===== src/rtl/serial_adder_ctrl_pkg.sv =====
// Shared types for the bit-serial adder controller: FSM states and counter sizing.
package serial_adder_pkg;

   typedef enum logic [1:0] {
      IDLE = 2'd0,
      RUN  = 2'd1,
      DONE = 2'd2
   } state_e;

   localparam int DEFAULT_WIDTH = 8;

   // The bit counter only has to reach WIDTH-1, so $clog2(WIDTH) bits suffice.
   function automatic int cnt_w(input int width);
      return (width < 2) ? 1 : $clog2(width);
   endfunction

   localparam int DEFAULT_CNT_W = cnt_w(DEFAULT_WIDTH);

endpackage


===== src/rtl/serial_adder_ctrl_if.sv =====
// Request/result bundle between a requester and serial_adder_ctrl.
// Ovf is present only when SERIAL_ADDER_OVF_EN is defined.
interface serial_adder_ctrl_if #(
   parameter int WIDTH = serial_adder_pkg::DEFAULT_WIDTH
);
   logic             Start;
   logic [WIDTH-1:0] A;
   logic [WIDTH-1:0] B;
   logic             Cin;
   logic             Busy;
   logic             Done;
   logic [WIDTH-1:0] Sum;
   logic             Cout;
`ifdef SERIAL_ADDER_OVF_EN
   logic             Ovf;

   modport master (output Start, A, B, Cin, input Busy, Done, Sum, Cout, Ovf);
   modport slave  (input Start, A, B, Cin, output Busy, Done, Sum, Cout, Ovf);
`else
   modport master (output Start, A, B, Cin, input Busy, Done, Sum, Cout);
   modport slave  (input Start, A, B, Cin, output Busy, Done, Sum, Cout);
`endif
endinterface


===== src/rtl/serial_adder_ctrl_full_adder.sv =====
// The shared one-bit full-adder cell driven bit-serially by serial_adder_ctrl.
module Full_Adder (
   input  logic A,
   input  logic B,
   input  logic Cin,
   output logic S,
   output logic Cout
);
   assign S    = A ^ B ^ Cin;
   assign Cout = (A & B) | (Cin & (A ^ B));
endmodule


===== src/rtl/serial_adder_ctrl.sv =====
// Bit-serial adder controller: sequences one Full_Adder over WIDTH cycles, LSB first.
// Define SERIAL_ADDER_OVF_EN to add the registered signed-overflow output Ovf.
module serial_adder_ctrl
   import serial_adder_pkg::*;
#(
   parameter int WIDTH = DEFAULT_WIDTH
) (
   input  logic                CLK,
   input  logic                RST,
   serial_adder_ctrl_if.slave  bus
);

   localparam int            CW   = cnt_w(WIDTH);
   localparam logic [CW-1:0] LAST = CW'(WIDTH - 1);

   state_e           state_q, state_d;
   logic [WIDTH-1:0] a_sh, b_sh;
   logic [WIDTH-2:0] psum;
   logic [WIDTH-1:0] psum_next;
   logic [WIDTH-1:0] sum_q;
   logic [CW-1:0]    cnt_q;
   logic             carry_q;
   logic             cout_q;
   logic             fa_s, fa_cout;
   logic             load, step, last;
`ifdef SERIAL_ADDER_OVF_EN
   logic             ovf_q;
`endif

   Full_Adder u_fa (
      .A    (a_sh[0]),
      .B    (b_sh[0]),
      .Cin  (carry_q),
      .S    (fa_s),
      .Cout (fa_cout)
   );

   // Result bits arrive LSB first, so each new bit enters at the top and slides down.
   assign psum_next = {fa_s, psum};

   always_ff @(posedge CLK or negedge RST) begin
      if (!RST) state_q <= IDLE;
      else      state_q <= state_d;
   end

   always_comb begin
      state_d = state_q;
      load    = 1'b0;
      step    = 1'b0;
      last    = 1'b0;
      unique case (state_q)
         IDLE: begin
            if (bus.Start) begin
               load    = 1'b1;
               state_d = RUN;
            end
         end
         RUN: begin
            step = 1'b1;
            if (cnt_q == LAST) begin
               last    = 1'b1;
               state_d = DONE;
            end
         end
         DONE: begin
            if (bus.Start) begin
               load    = 1'b1;
               state_d = RUN;
            end else begin
               state_d = IDLE;
            end
         end
         default: state_d = IDLE;
      endcase
   end

   always_ff @(posedge CLK or negedge RST) begin
      if (!RST) begin
         a_sh    <= '0;
         b_sh    <= '0;
         psum    <= '0;
         carry_q <= 1'b0;
         cnt_q   <= '0;
         sum_q   <= '0;
         cout_q  <= 1'b0;
`ifdef SERIAL_ADDER_OVF_EN
         ovf_q   <= 1'b0;
`endif
      end else if (load) begin
         a_sh    <= bus.A;
         b_sh    <= bus.B;
         carry_q <= bus.Cin;
         psum    <= '0;
         cnt_q   <= '0;
      end else if (step) begin
         a_sh    <= a_sh >> 1;
         b_sh    <= b_sh >> 1;
         carry_q <= fa_cout;
         psum    <= psum_next[WIDTH-1:1];
         // Counter stops at LAST rather than wrapping.
         if (!last) cnt_q <= cnt_q + 1'b1;
         if (last) begin
            sum_q  <= psum_next;
            cout_q <= fa_cout;
`ifdef SERIAL_ADDER_OVF_EN
            // carry_q is the carry into the MSB during the final bit.
            ovf_q  <= carry_q ^ fa_cout;
`endif
         end
      end
   end

   assign bus.Busy = (state_q == RUN);
   assign bus.Done = (state_q == DONE);
   assign bus.Sum  = sum_q;
   assign bus.Cout = cout_q;
`ifdef SERIAL_ADDER_OVF_EN
   assign bus.Ovf  = ovf_q;
`endif

endmodule

===== src/flat_wrapper.sv =====
// flat-port wrapper written by rule: the top's interface ports become plain ports
module serial_adder_ctrl_flat import serial_adder_pkg::*;
#(
   parameter int WIDTH = DEFAULT_WIDTH
)
  (CLK, RST, bus_Start, bus_A, bus_B, bus_Cin, bus_Busy, bus_Done, bus_Sum, bus_Cout);
  serial_adder_ctrl_if #(.WIDTH(WIDTH)) bus_i ();
  input  logic CLK;
  input  logic RST;
  input wire logic [$bits(bus_i.Start)-1:0] bus_Start;
  input wire logic [$bits(bus_i.A)-1:0] bus_A;
  input wire logic [$bits(bus_i.B)-1:0] bus_B;
  input wire logic [$bits(bus_i.Cin)-1:0] bus_Cin;
  output wire logic [$bits(bus_i.Busy)-1:0] bus_Busy;
  output wire logic [$bits(bus_i.Done)-1:0] bus_Done;
  output wire logic [$bits(bus_i.Sum)-1:0] bus_Sum;
  output wire logic [$bits(bus_i.Cout)-1:0] bus_Cout;
  assign bus_i.Start = bus_Start;
  assign bus_i.A = bus_A;
  assign bus_i.B = bus_B;
  assign bus_i.Cin = bus_Cin;
  assign bus_Busy = bus_i.Busy;
  assign bus_Done = bus_i.Done;
  assign bus_Sum = bus_i.Sum;
  assign bus_Cout = bus_i.Cout;
  serial_adder_ctrl #(.WIDTH(WIDTH)) u_core (.CLK(CLK), .RST(RST), .bus(bus_i));
endmodule

===== config.mk =====
export PLATFORM = ihp-sg13g2
export DESIGN_NAME = serial_adder_ctrl_flat
export DESIGN_NICKNAME = d
export VERILOG_FILES = /design/src/rtl/serial_adder_ctrl_pkg.sv /design/src/rtl/serial_adder_ctrl_if.sv /design/src/rtl/serial_adder_ctrl_full_adder.sv /design/src/rtl/serial_adder_ctrl.sv /design/src/flat_wrapper.sv
export SDC_FILE = /design/constraint.sdc
export NUM_CORES = 1
export LEC_CHECK = 0
export BUFFER_PORTS_ARGS = -buffer_cell sg13g2_buf_2
export CORE_MARGIN = 20
export CORE_UTILIZATION = 54
export CTS_CLUSTER_DIAMETER = 40
export DETAILED_ROUTE_END_ITERATION = 10
export PLACE_DENSITY = 0.8
export REMOVE_ABC_BUFFERS = 1
export SYNTH_ARGS = -nofsm -noshare
export SYNTH_HDL_FRONTEND = slang
export SYNTH_SLANG_ARGS = --single-unit

===== constraint.sdc =====
create_clock -name CLK -period 1.25 [get_ports CLK]
set_clock_uncertainty 0.15 [all_clocks]
set_input_delay 0.1875 -clock CLK [delete_from_list [all_inputs] [get_ports CLK]]
set_output_delay 0.1875 -clock CLK [all_outputs]
set_load 0.1 [all_outputs]

==> summary.txt, run 1 <==
Timing
  • Slew @ Worst Pin: 0.359 ns
  • Worst slew margin: 0.857
  • PnR worst setup slack: around 0.074 ns
  • Final Critical Period: 1.18 ns
  • Fmax: between 800 and 900 MHz
  • Final hold viol count: 0
  • Slew Viols, Final: 0
  • Tcrit/Tclk final: 0.941
  • Number of max-fanout violations in the final report: 0
  • Post-route setup TNS: 0 ns
  • RSZ-0062 raised after global routing: false
  • Final Setup Violations: 0

Route
  • DRC viols: 0
  • Total Wirelength: 5140 um
  • Pre-antenna DRT Iters: 4
  • Routed WL per cell: about 25 um
  • DR vias: around 1300
  • Vias/cell: around 6.1
  • Remaining antenna violation count: 0
  • Number of DRC markers in iteration 0: 45

CTS
  • Worst-Skew Late Latency: ~0.22 ns
  • Clock sink count: 38
  • Clk buf depth: 2
  • Clk root buf: buf_4
  • Clock Pin Slew Worst Setup and Hold Paths: 0.04 ns
  • Clock buffer count from CTS: 9
  • # H-tree levels: 3
  • CTS tree: built

Global routing
  • Total global routing overflow: 0
  • Initial antenna violation count: 0
  • GRT Total Usage: 0.0598
  • Vias in the first global route: about 1300
  • First-pass GRT wire length: between 8000 and 9000 um
  • Largest net degree at the start of global routing: 9

Finish
  • Register area: 1860 um^2
  • Fillers: between 200 and 250
  • NumNets Final: 226
  • P&R area growth vs syn: 20.8%
  • Layout Cells excl Fill: approximately 210
  • Share of cells above drive strength 1: 0.248
  • Diodes inserted: 0
  • Multi-input logic area: 871 um^2

Synthesis
  • Avg Cell Area, Syn: a little under 20 um^2
  • Register area share after synthesis: 0.637
  • Netlist cell types: 26
  • Yosys top cell area share: 0.637
  • Top_reg_cell synth: dfrbpq_1
  • Post-Syn Area: approximately 2900 um^2
  • Seq cells post-synth: 38
  • Yosys warnings: 1
  • Synth area leaders: dfrbpq_1, o21ai_1, mux2_1
  • Biggest area consumer among synthesized cells: dfrbpq_1
  • Cells after Synth: ~150

Setup path
  • CP required: around 0.9 ns
  • CP max FO: 8
  • Crit path launch type: flop
  • Data arrival time of the critical path: approximately 0.84 ns
  • CP Class: reg2out
  • CP endpoint kind: primary output

Placed design
  • Placed cell count: 191
  • DP Worst Slack: a little under 0.1 ns
  • Port-buffer cells: 30
  • Hpwl dp: just under 4000 um
  • Routability Congestion: 0.520

Die
  • N_taps: 0
  • Num rows: 18
  • Die width: ~110 um
  • Die Span Y: ~110 um
  • IO Count: 31
  • Die area: roughly 13000 um^2
  • Core ar.: a little under 5000 um^2
  • Initial Util: 0.589

Min path
  • Hold Crit Class: in2reg

Run status
  • Status: finished, final reports clean

Pwr
  • Pwr/cell area: 1350 nW/um^2
  • Leak: ~110 nW
  • Max VDD drop: 10.3 mV

Flow run
  • Max-Cap Viols: 0
kinds of logic (layout without fill, tap and decap cells):
group / count (synthesis) / in the layout / synth area share
AOI/OAI and AO/OA: 43 / 43 / 0.144
xor gates and xnor gates: 2 / 2 / 0.00993
buffers and inverters: 30 / 87 / 0.0670
DFF: 38 / 38 / 0.637
muxes: 9 / 9 / 0.0558
and+or+nand+nor: 27 / 27 / 0.0862
flip-flops by register name (all words and copies together), names as in the netlist:
signal,flops
u_core.a_sh,8
u_core.b_sh,8
u_core.bus.Sum,8
u_core.psum,7
u_core.cnt_q,3
u_core.state_q,2
u_core.bus.Cout,1
u_core.carry_q,1
worst max-delay path: stages (launching register included):
cell and delay, ns:
dfrbpq_1 0.22, nand2b_2 0.09, inv_4 0.05, buf_2 0.14, buf_16 0.12
through the flow:
step	hold slack, ns	utilization	total power [W]	cell area (um^2)
3_3_place_gp	0.129	0.671	0.00413	3330
2_1_floorplan	0.116	-	0.00367	2860
5_1_grt	0.00187	0.712	0.00498	3530
6_report	0.00947	0.712	0.00475	3530
3_5_place_dp	0.144	0.671	0.00422	3330
4_1_cts	0.00283	0.708	0.00476	3510
area by class of cell:
cell class                      count  area share
Sequential cell                    38       0.527
Multi-Input combinational cell     81       0.246
Timing Repair Buffer               53       0.149
Inverter                           23      0.0375
Clock buffer                        9      0.0370
Clock inverter                      2     0.00308
final timing paths:
kind | slack [ns] | cells after the start | from | endpoint
max | 0.07 | 4 | u_core.state_q[0]$_DFFE_PN0P_ | bus_Busy
min | 0.009 | 3 | bus_B[4] | u_core.b_sh[4]$_DFFE_PN0P_
max reg2reg | 0.13 | 4 | u_core.state_q[0]$_DFFE_PN0P_ | u_core.a_sh[3]$_DFFE_PN0P_
min reg2reg | 0.15 | 2 | u_core.a_sh[5]$_DFFE_PN0P_ | u_core.a_sh[5]$_DFFE_PN0P_
max in group asynchronous | 0.61 | 2 | RST | u_core.state_q[0]$_DFFE_PN0P_
min in group asynchronous | 0.04 | 1 | RST | u_core.psum[4]$_DFFE_PN0P_
per-layer routing:
metal	global-route usage	vias up	wire length, um
Metal5	0	-	0
Metal2	0.159	591	2720
Metal1	-	653	-
Metal3	0.0889	16	2350
Metal4	0.000380	0	68
power by group:
group,total (W),internal (W),switching [W]
logic,0.00162,0.000586,0.00104
clock network,0.000526,0.000268,0.000258
registers,0.00261,0.00239,0.000220
timing repair:
action	4_1_cts	5_1_grt
hold endpoints to repair	2	1
setup endpoints to repair	1	5
resized for setup	0	1
hold buffers	2	1
setup buffers	1	0
synthesized netlist by cell type (all sizes together) (4+ instances only):
master,instances
a22oi,14
a21oi,4
nand3,6
o21ai,23
inv,23
buf,7
dfrbpq,38
mux2,9
nand2,10
cell usage in the layout, fill, tap and decap left out, drive strengths merged, types with 2 or more instances in the layout:
master,Yosys,routed
a21oi,4,4
xnor2,2,2
nor2b,2,2
nand3,6,6
nand2b,2,2
and3,2,2
nand2,10,10
mux2,9,9
o21ai,23,23
inv,23,25
dfrbpq,38,38
a21o,2,2
buf,7,59
dlygate4sd3,0,3
a22oi,14,14
No activity file was read; power rests on OpenSTA's default activity.
==> run 2, diff against run 1 <==
--- a/config.mk
+++ b/config.mk
@@ -7,10 +7,10 @@
 export LEC_CHECK = 0
 export BUFFER_PORTS_ARGS = -buffer_cell sg13g2_buf_2
 export CORE_MARGIN = 20
-export CORE_UTILIZATION = 54
+export CORE_UTILIZATION = 50
 export CTS_CLUSTER_DIAMETER = 40
 export DETAILED_ROUTE_END_ITERATION = 10
-export PLACE_DENSITY = 0.8
+export PLACE_DENSITY = 0.75
 export REMOVE_ABC_BUFFERS = 1
 export SYNTH_ARGS = -nofsm -noshare
 export SYNTH_HDL_FRONTEND = slang
==> summary.txt, run 2 (synthesis results as in run 1) <==
Timing
  • Worst slew margin: 0.866 (+0.00960)
  • Tcrit/Tclk final: 0.957 (+0.0166)
  • Fmax: 836 MHz (-1.7%)
  • PnR worst setup slack: 0.0534 ns (-0.0208 ns)
  • Final Critical Period: 1.20 ns (+0.0208 ns)
  • Slew Viols, Final: 0 (unchanged)
  • Slew @ Worst Pin: 0.335 ns (-0.0241 ns)
  • Final Setup Violations: 0 (unchanged)
  • Final hold viol count: 0 (unchanged)
  • Number of max-fanout violations in the final report: 0 (unchanged)

Placed design
  • Placed cell count: 192 (+0.52%)
  • DP Worst Slack: 0.0741 ns (-0.0226 ns)
  • Port-buffer cells: 30 (unchanged)
  • Routability Congestion: 0.508 (-2.4%)
  • Hpwl dp: 3910 um (+1.7%)

Route
  • Routed length on Metal2: 2670 um (-1.7%)
  • Metal3 wire len: 2280 um (-2.9%)
  • Pre-antenna DRT Iters: 4 (unchanged)
  • Routed WL per cell: 24.5 um (-1.8%)
  • Vias/cell: 5.99 (-2.1%)
  • DR vias: 1252 (-0.63%)
  • Total Wirelength: 5120 um (-0.35%)
  • Remaining antenna violation count: 0 (unchanged)
  • DRC viols: 0 (unchanged)
  • Number of DRC markers in iteration 0: 57 (+27%)
  • WL Metal4: 164 um (+140%)

Global routing
  • Initial antenna violation count: 0 (unchanged)
  • Largest net degree at the start of global routing: 9 (unchanged)
  • GRT Total Usage: 0.0531 (-0.00673)
  • Vias in the first global route: 1302 (-0.91%)
  • First-pass GRT wire length: 7970 um (-2.2%)
  • Total global routing overflow: 0 (unchanged)

Finish
  • Most common cell after layout, fill and taps aside: dfrbpq_1
  • Most frequent cells in the layout: dfrbpq_1, buf_2, inv_1, o21ai_1, buf_1
  • P&R area growth vs syn: 20.8% (about the same)
  • Share of cells above drive strength 1: 0.225 (-0.0227)
  • Layout Cells excl Fill: 209 (+1.5%)
  • NumNets Final: 229 (+1.3%)
  • Fillers: 275 (+24%)
  • Diodes inserted: 0 (unchanged)

Run status
  • Status: finished, final reports clean

CTS
  • CTS tree: built
  • Clock buffer count from CTS: 9 (unchanged)
  • Clock sink count: 38 (unchanged)
  • Clk buf depth: 2 (unchanged)
  • # H-tree levels: 3 (unchanged)
  • Clock Pin Slew Worst Setup and Hold Paths: 0.04 ns (about the same)
  • Clk root buf: buf_4
  • Worst-Skew Late Latency: 0.22 ns (about the same)

Die
  • Core ar.: 5480 um^2 (+10%)
  • Num rows: 19 (+1)
  • Initial Util: 0.534 (-0.0556)
  • IO Count: 31 (unchanged)
  • Die area: 13600 um^2 (+5.1%)
  • N_taps: 0 (unchanged)
  • Die width: 116 um (+2.5%)
  • Die Span Y: 116 um (+2.5%)

Setup path
  • CP max stage delay: 0.18 ns (-0.04 ns)
  • CP required: 0.91 ns (about the same)
  • Slowest CP cell: dfrbpq_1
  • CP Class: reg2out
  • CP endpoint kind: primary output
  • Critical path cell sequence: nand2b_2 -> inv_4 -> buf_2 -> buf_16
  • Data arrival time of the critical path: 0.86 ns (+0.02 ns)
  • Worst Reg-to-Reg Cells: 4 (unchanged)
  • Crit path launch type: flop
  • CP max FO: 7 (-1)

Min path
  • Worst Hold Depth: 3 (unchanged)
  • Hold Crit Class: in2reg

Pwr
  • Flop pwr share: 0.549 (about the same)
  • Net Sw Frac: 0.317 (-0.00117)
  • Power Internal: 0.00323 W (-0.21%)
  • Max VDD drop: 7.68 mV (-26%)
  • Comb pwr share: 0.340 (about the same)
  • Leak: 143 nW (+26%)
  • Pwr/cell area: 1340 nW/um^2 (-0.33%)
  • Clk pwr share: 0.112 (about the same)
  • Net Switching: 0.00150 W (-0.74%)

Flow run
  • Max-Cap Viols: 0 (unchanged)
==> run 2: changes by cell type in the layout (fill, tap and decap cells not counted), sizes merged <==
| cell | change |
|---|---|
| buf | +3 |
==> run 2: area by class of cell <==
type	count	area, um^2	share of cell area
clock buffers	9	131	0.0370
clock inverters	2	10.9	0.00308
inverters	23	132	0.0375
multi-input cells	81	867	0.246
flip-flops and latches	38	1860	0.527
repair buffers	56	530	0.150
==> run 2: path summary, 6_finish.rpt <==
kind                                               start                       endpoint  slack [ns]
setup / recovery           u_core.state_q[1]$_DFFE_PN0P_                       bus_Busy        0.05
hold / removal                                  bus_B[4]     u_core.b_sh[4]$_DFFE_PN0P_        0.02
setup reg to reg           u_core.state_q[0]$_DFFE_PN0P_     u_core.a_sh[5]$_DFFE_PN0P_        0.13
hold reg to reg               u_core.a_sh[3]$_DFFE_PN0P_     u_core.a_sh[3]$_DFFE_PN0P_        0.15
max in group asynchronous                            RST  u_core.bus.Sum[0]$_DFFE_PN0P_        0.62
min in group asynchronous                            RST     u_core.b_sh[0]$_DFFE_PN0P_        0.04
==> run 2: per-stage QoR <==
stage | TNS (ns) | utilization | cell area, um^2 | total power [W] | hold WS (ns)
3_3_place_gp | 0 | 0.605 | 3320 | 0.00412 | 0.130
6_report | 0 | 0.644 | 3530 | 0.00474 | 0.0152
2_1_floorplan | 0 | - | 2860 | 0.00367 | 0.116
5_1_grt | -0.0168 | 0.644 | 3530 | 0.00495 | 0.000659
4_1_cts | 0 | 0.638 | 3490 | 0.00473 | 0.00256
3_5_place_dp | 0 | 0.605 | 3320 | 0.00419 | 0.143
==> run 2: what timing repair did <==
item                                    4_1_cts  5_1_grt
resized for setup                             1        0
endpoints found under the setup margin        1        1
setup buffers                                 0        3
hold buffers                                  2        1
endpoints found under the hold margin         2        1
==> run 2: layer usage <==
metal	share of wire	global-route usage	up-vias
Metal1	-	-	664
Metal2	0.52	0.131	556
Metal3	0.45	0.0862	32
Metal4	0.032	0.000692	0
Metal5	0	0	-
==> run 2: critical path: cells and delay by family, from the launching register on <==
kind,cells,cell delay [ns]
buffers and inverters,3,0.32
flip-flops,1,0.18
AND/OR/NAND/NOR,1,0.15
==> run 2: power by group through the flow <==
stage	clock (W)	sequential, W	combinational (W)
finish	0.000529	0.00260	0.00161
global route	0.000587	0.00264	0.00173
CTS	0.000548	0.00260	0.00158
detailed placement	0	0.00262	0.00157
global placement	0	0.00260	0.00152
floorplan	0	0.00293	0.000745
==> run 3, diff against run 2 <==
--- a/config.mk
+++ b/config.mk
@@ -10,6 +10,7 @@
 export CORE_UTILIZATION = 50
 export CTS_CLUSTER_DIAMETER = 40
 export DETAILED_ROUTE_END_ITERATION = 10
+export MAX_ROUTING_LAYER = Metal4
 export PLACE_DENSITY = 0.75
 export REMOVE_ABC_BUFFERS = 1
 export SYNTH_ARGS = -nofsm -noshare
==> summary.txt, run 3 (synthesis results as in run 1) <==
Route
  • Vias/cell: 5.98 (-0.24%)
  • DRC viols: 0 (unchanged)
  • DR vias: 1249 (-0.24%)
  • Total Wirelength: 5100 um (-0.41%)
  • Number of DRC markers in iteration 0: 70 (+23%)
  • Routed WL per cell: 24.4 um (-0.41%)
  • Pre-antenna DRT Iters: 4 (unchanged)
  • Remaining antenna violation count: 0 (unchanged)

Finish
  • Diodes inserted: 0 (unchanged)
  • Share of cells above drive strength 1: 0.225 (unchanged)
  • P&R area growth vs syn: 20.8% (unchanged)
  • Most common cell after layout, fill and taps aside: dfrbpq_1
  • NumNets Final: 229 (unchanged)
  • Finished Cell Area: 3530 um^2 (unchanged)
  • Fin util: 0.644 (unchanged)
  • Fillers: 275 (unchanged)
  • Most frequent cells in the layout: dfrbpq_1, buf_2, inv_1, o21ai_1, buf_1

Die
  • Core ar.: 5480 um^2 (unchanged)
  • IO Count: 31 (unchanged)
  • Initial Util: 0.534 (unchanged)
  • Die Span Y: 116 um (unchanged)
  • Die width: 116 um (unchanged)
  • Num rows: 19 (unchanged)
  • N_taps: 0 (unchanged)
  • Die area: 13600 um^2 (unchanged)

Setup path
  • Bufs and invs on worst path: 3 (unchanged)
  • CP max FO: 7 (unchanged)
  • CP required: 0.91 ns (about the same)
  • CP endpoint kind: primary output
  • Crit Reg-Reg Startpoint: u_core.state_q[0]$_DFFE_PN0P_
  • CP Class: reg2out
  • CP max stage delay: 0.18 ns (about the same)
  • Crit path launch type: flop
  • Data arrival time of the critical path: 0.86 ns (about the same)
  • Critical path cell sequence: nand2b_2 -> inv_4 -> buf_2 -> buf_16
  • Slowest CP cell: dfrbpq_1
  • Crit. Startpoint: u_core.state_q[1]$_DFFE_PN0P_
  • Family with the most delay on the worst path: buffers and inverters

Min path
  • Hold Startpoint: bus_A[1]
  • Hold Crit Class: in2reg

Placed design
  • Placed cell areas: 3320 um^2 (unchanged)
  • Hpwl dp: 3910 um (unchanged)
  • Routability Congestion: 0.629 (+24%)
  • Port-buffer cells: 30 (unchanged)

Timing
  • Number of max-fanout violations in the final report: 0 (unchanged)
  • Final Setup Violations: 0 (unchanged)
  • Slew @ Worst Pin: 0.329 ns (-0.00573 ns)
  • Worst slew margin: 0.869 (+0.00228)
  • Final Critical Period: 1.19 ns (-0.00182 ns)
  • Fmax: 837 MHz (+0.15%)
  • Slew Viols, Final: 0 (unchanged)
  • Tcrit/Tclk final: 0.956 (-0.00145)
  • Final hold viol count: 0 (unchanged)

CTS
  • Clock Pin Slew Worst Setup and Hold Paths: 0.04 ns (about the same)
  • CTS tree: built
  • Clock buffer count from CTS: 9 (unchanged)
  • # H-tree levels: 3 (unchanged)
  • Clk buf depth: 2 (unchanged)
  • Clock sink count: 38 (unchanged)
  • Clk root buf: buf_4
  • Worst-Skew Late Latency: 0.22 ns (about the same)

Pwr
  • Clk pwr share: 0.111 (about the same)
  • Max VDD drop: 7.64 mV (-0.44%)
  • Power Internal: 0.00323 W (about the same)
  • Total power: 0.00473 W (about the same)
  • Pwr/cell area: 1340 nW/um^2 (about the same)
  • Net Switching: 0.00150 W (-0.20%)
  • Flop pwr share: 0.549 (about the same)
  • Leak: 143 nW (unchanged)
  • Net Sw Frac: 0.317 (-0.000428)
  • Comb pwr share: 0.340 (about the same)

Global routing
  • GRT Total Usage: 0.0743 (+0.0213)
  • Total global routing overflow: 0 (unchanged)
  • Vias in the first global route: 1311 (+0.69%)
  • Largest net degree at the start of global routing: 9 (unchanged)
  • Initial antenna violation count: 0 (unchanged)
  • First-pass GRT wire length: 8010 um (+0.45%)

Run status
  • Status: finished, final reports clean

Flow run
  • Max-Cap Viols: 0 (unchanged)
[run 3: cell counts in the layout (fill, tap and decap cells not counted)]
No cell type changed its count.
[run 3: power groups by stage]
stage                     Clock, W  Combinational (W)  Sequential (W)
after CTS                 0.000548            0.00158         0.00260
after global placement           0            0.00152         0.00260
after global routing      0.000589            0.00173         0.00264
after floorplan                  0           0.000745         0.00293
final                     0.000526            0.00161         0.00260
after detailed placement         0            0.00157         0.00262
[run 3: worst reg2reg max path, stage by stage (launching register included)]
cell	delay, ns
dfrbpq_1	0.21
nor2b_1	0.28
buf_2	0.22
a22oi_1	0.08
o21ai_1	0.05
[run 3: worst paths after layout]
path	end	slack [ns]	cells after the start
max in group asynchronous	u_core.bus.Sum[0]$_DFFE_PN0P_	0.61	2
max	bus_Busy	0.06	4
max reg2reg	u_core.a_sh[5]$_DFFE_PN0P_	0.13	4
min reg2reg	u_core.psum[4]$_DFFE_PN0P_	0.15	2
min in group asynchronous	u_core.b_sh[0]$_DFFE_PN0P_	0.04	1
min	u_core.a_sh[1]$_DFFE_PN0P_	0.02	3
[run 3: per-stage QoR]
step | TNS (ns) | instances | hold WS, ns | worst slack (ns)
2_1_floorplan | 0 | 142 | 0.116 | 0.0294
3_3_place_gp | 0 | 192 | 0.130 | 0.142
3_5_place_dp | 0 | 192 | 0.143 | 0.0741
4_1_cts | 0 | 205 | 0.00256 | 0.0331
5_1_grt | -0.0217 | 209 | 0.000659 | -0.0217
6_report | 0 | 209 | 0.0167 | 0.0552
[run 3: area by class of cell]
class / count / area (um^2) / share of cell area
sequential: 38 / 1860 / 0.527
timing repair buffer: 56 / 530 / 0.150
multi-input combinational: 81 / 867 / 0.246
inverter: 23 / 132 / 0.0375
clock buffer: 9 / 131 / 0.0370
clock inverter: 2 / 10.9 / 0.00308
[run 3: repair_timing]
item | 4_1_cts | 5_1_grt
gates cloned | 0 | 0
endpoints found under the setup margin | 1 | 1
setup buffers | 0 | 3
hold buffers | 2 | 1
endpoints found under the hold margin | 2 | 1
gates resized for setup | 1 | 0
[run 3: metal layers]
| metal | share of wire | wire [um] | GRT usage |
|---|---|---|---|
| Metal3 | 0.45 | 2290 | 0.0859 |
| Metal5 | 0 | 0 | - |
| Metal4 | 0.035 | 176 | 0.000692 |
| Metal2 | 0.52 | 2630 | 0.133 |
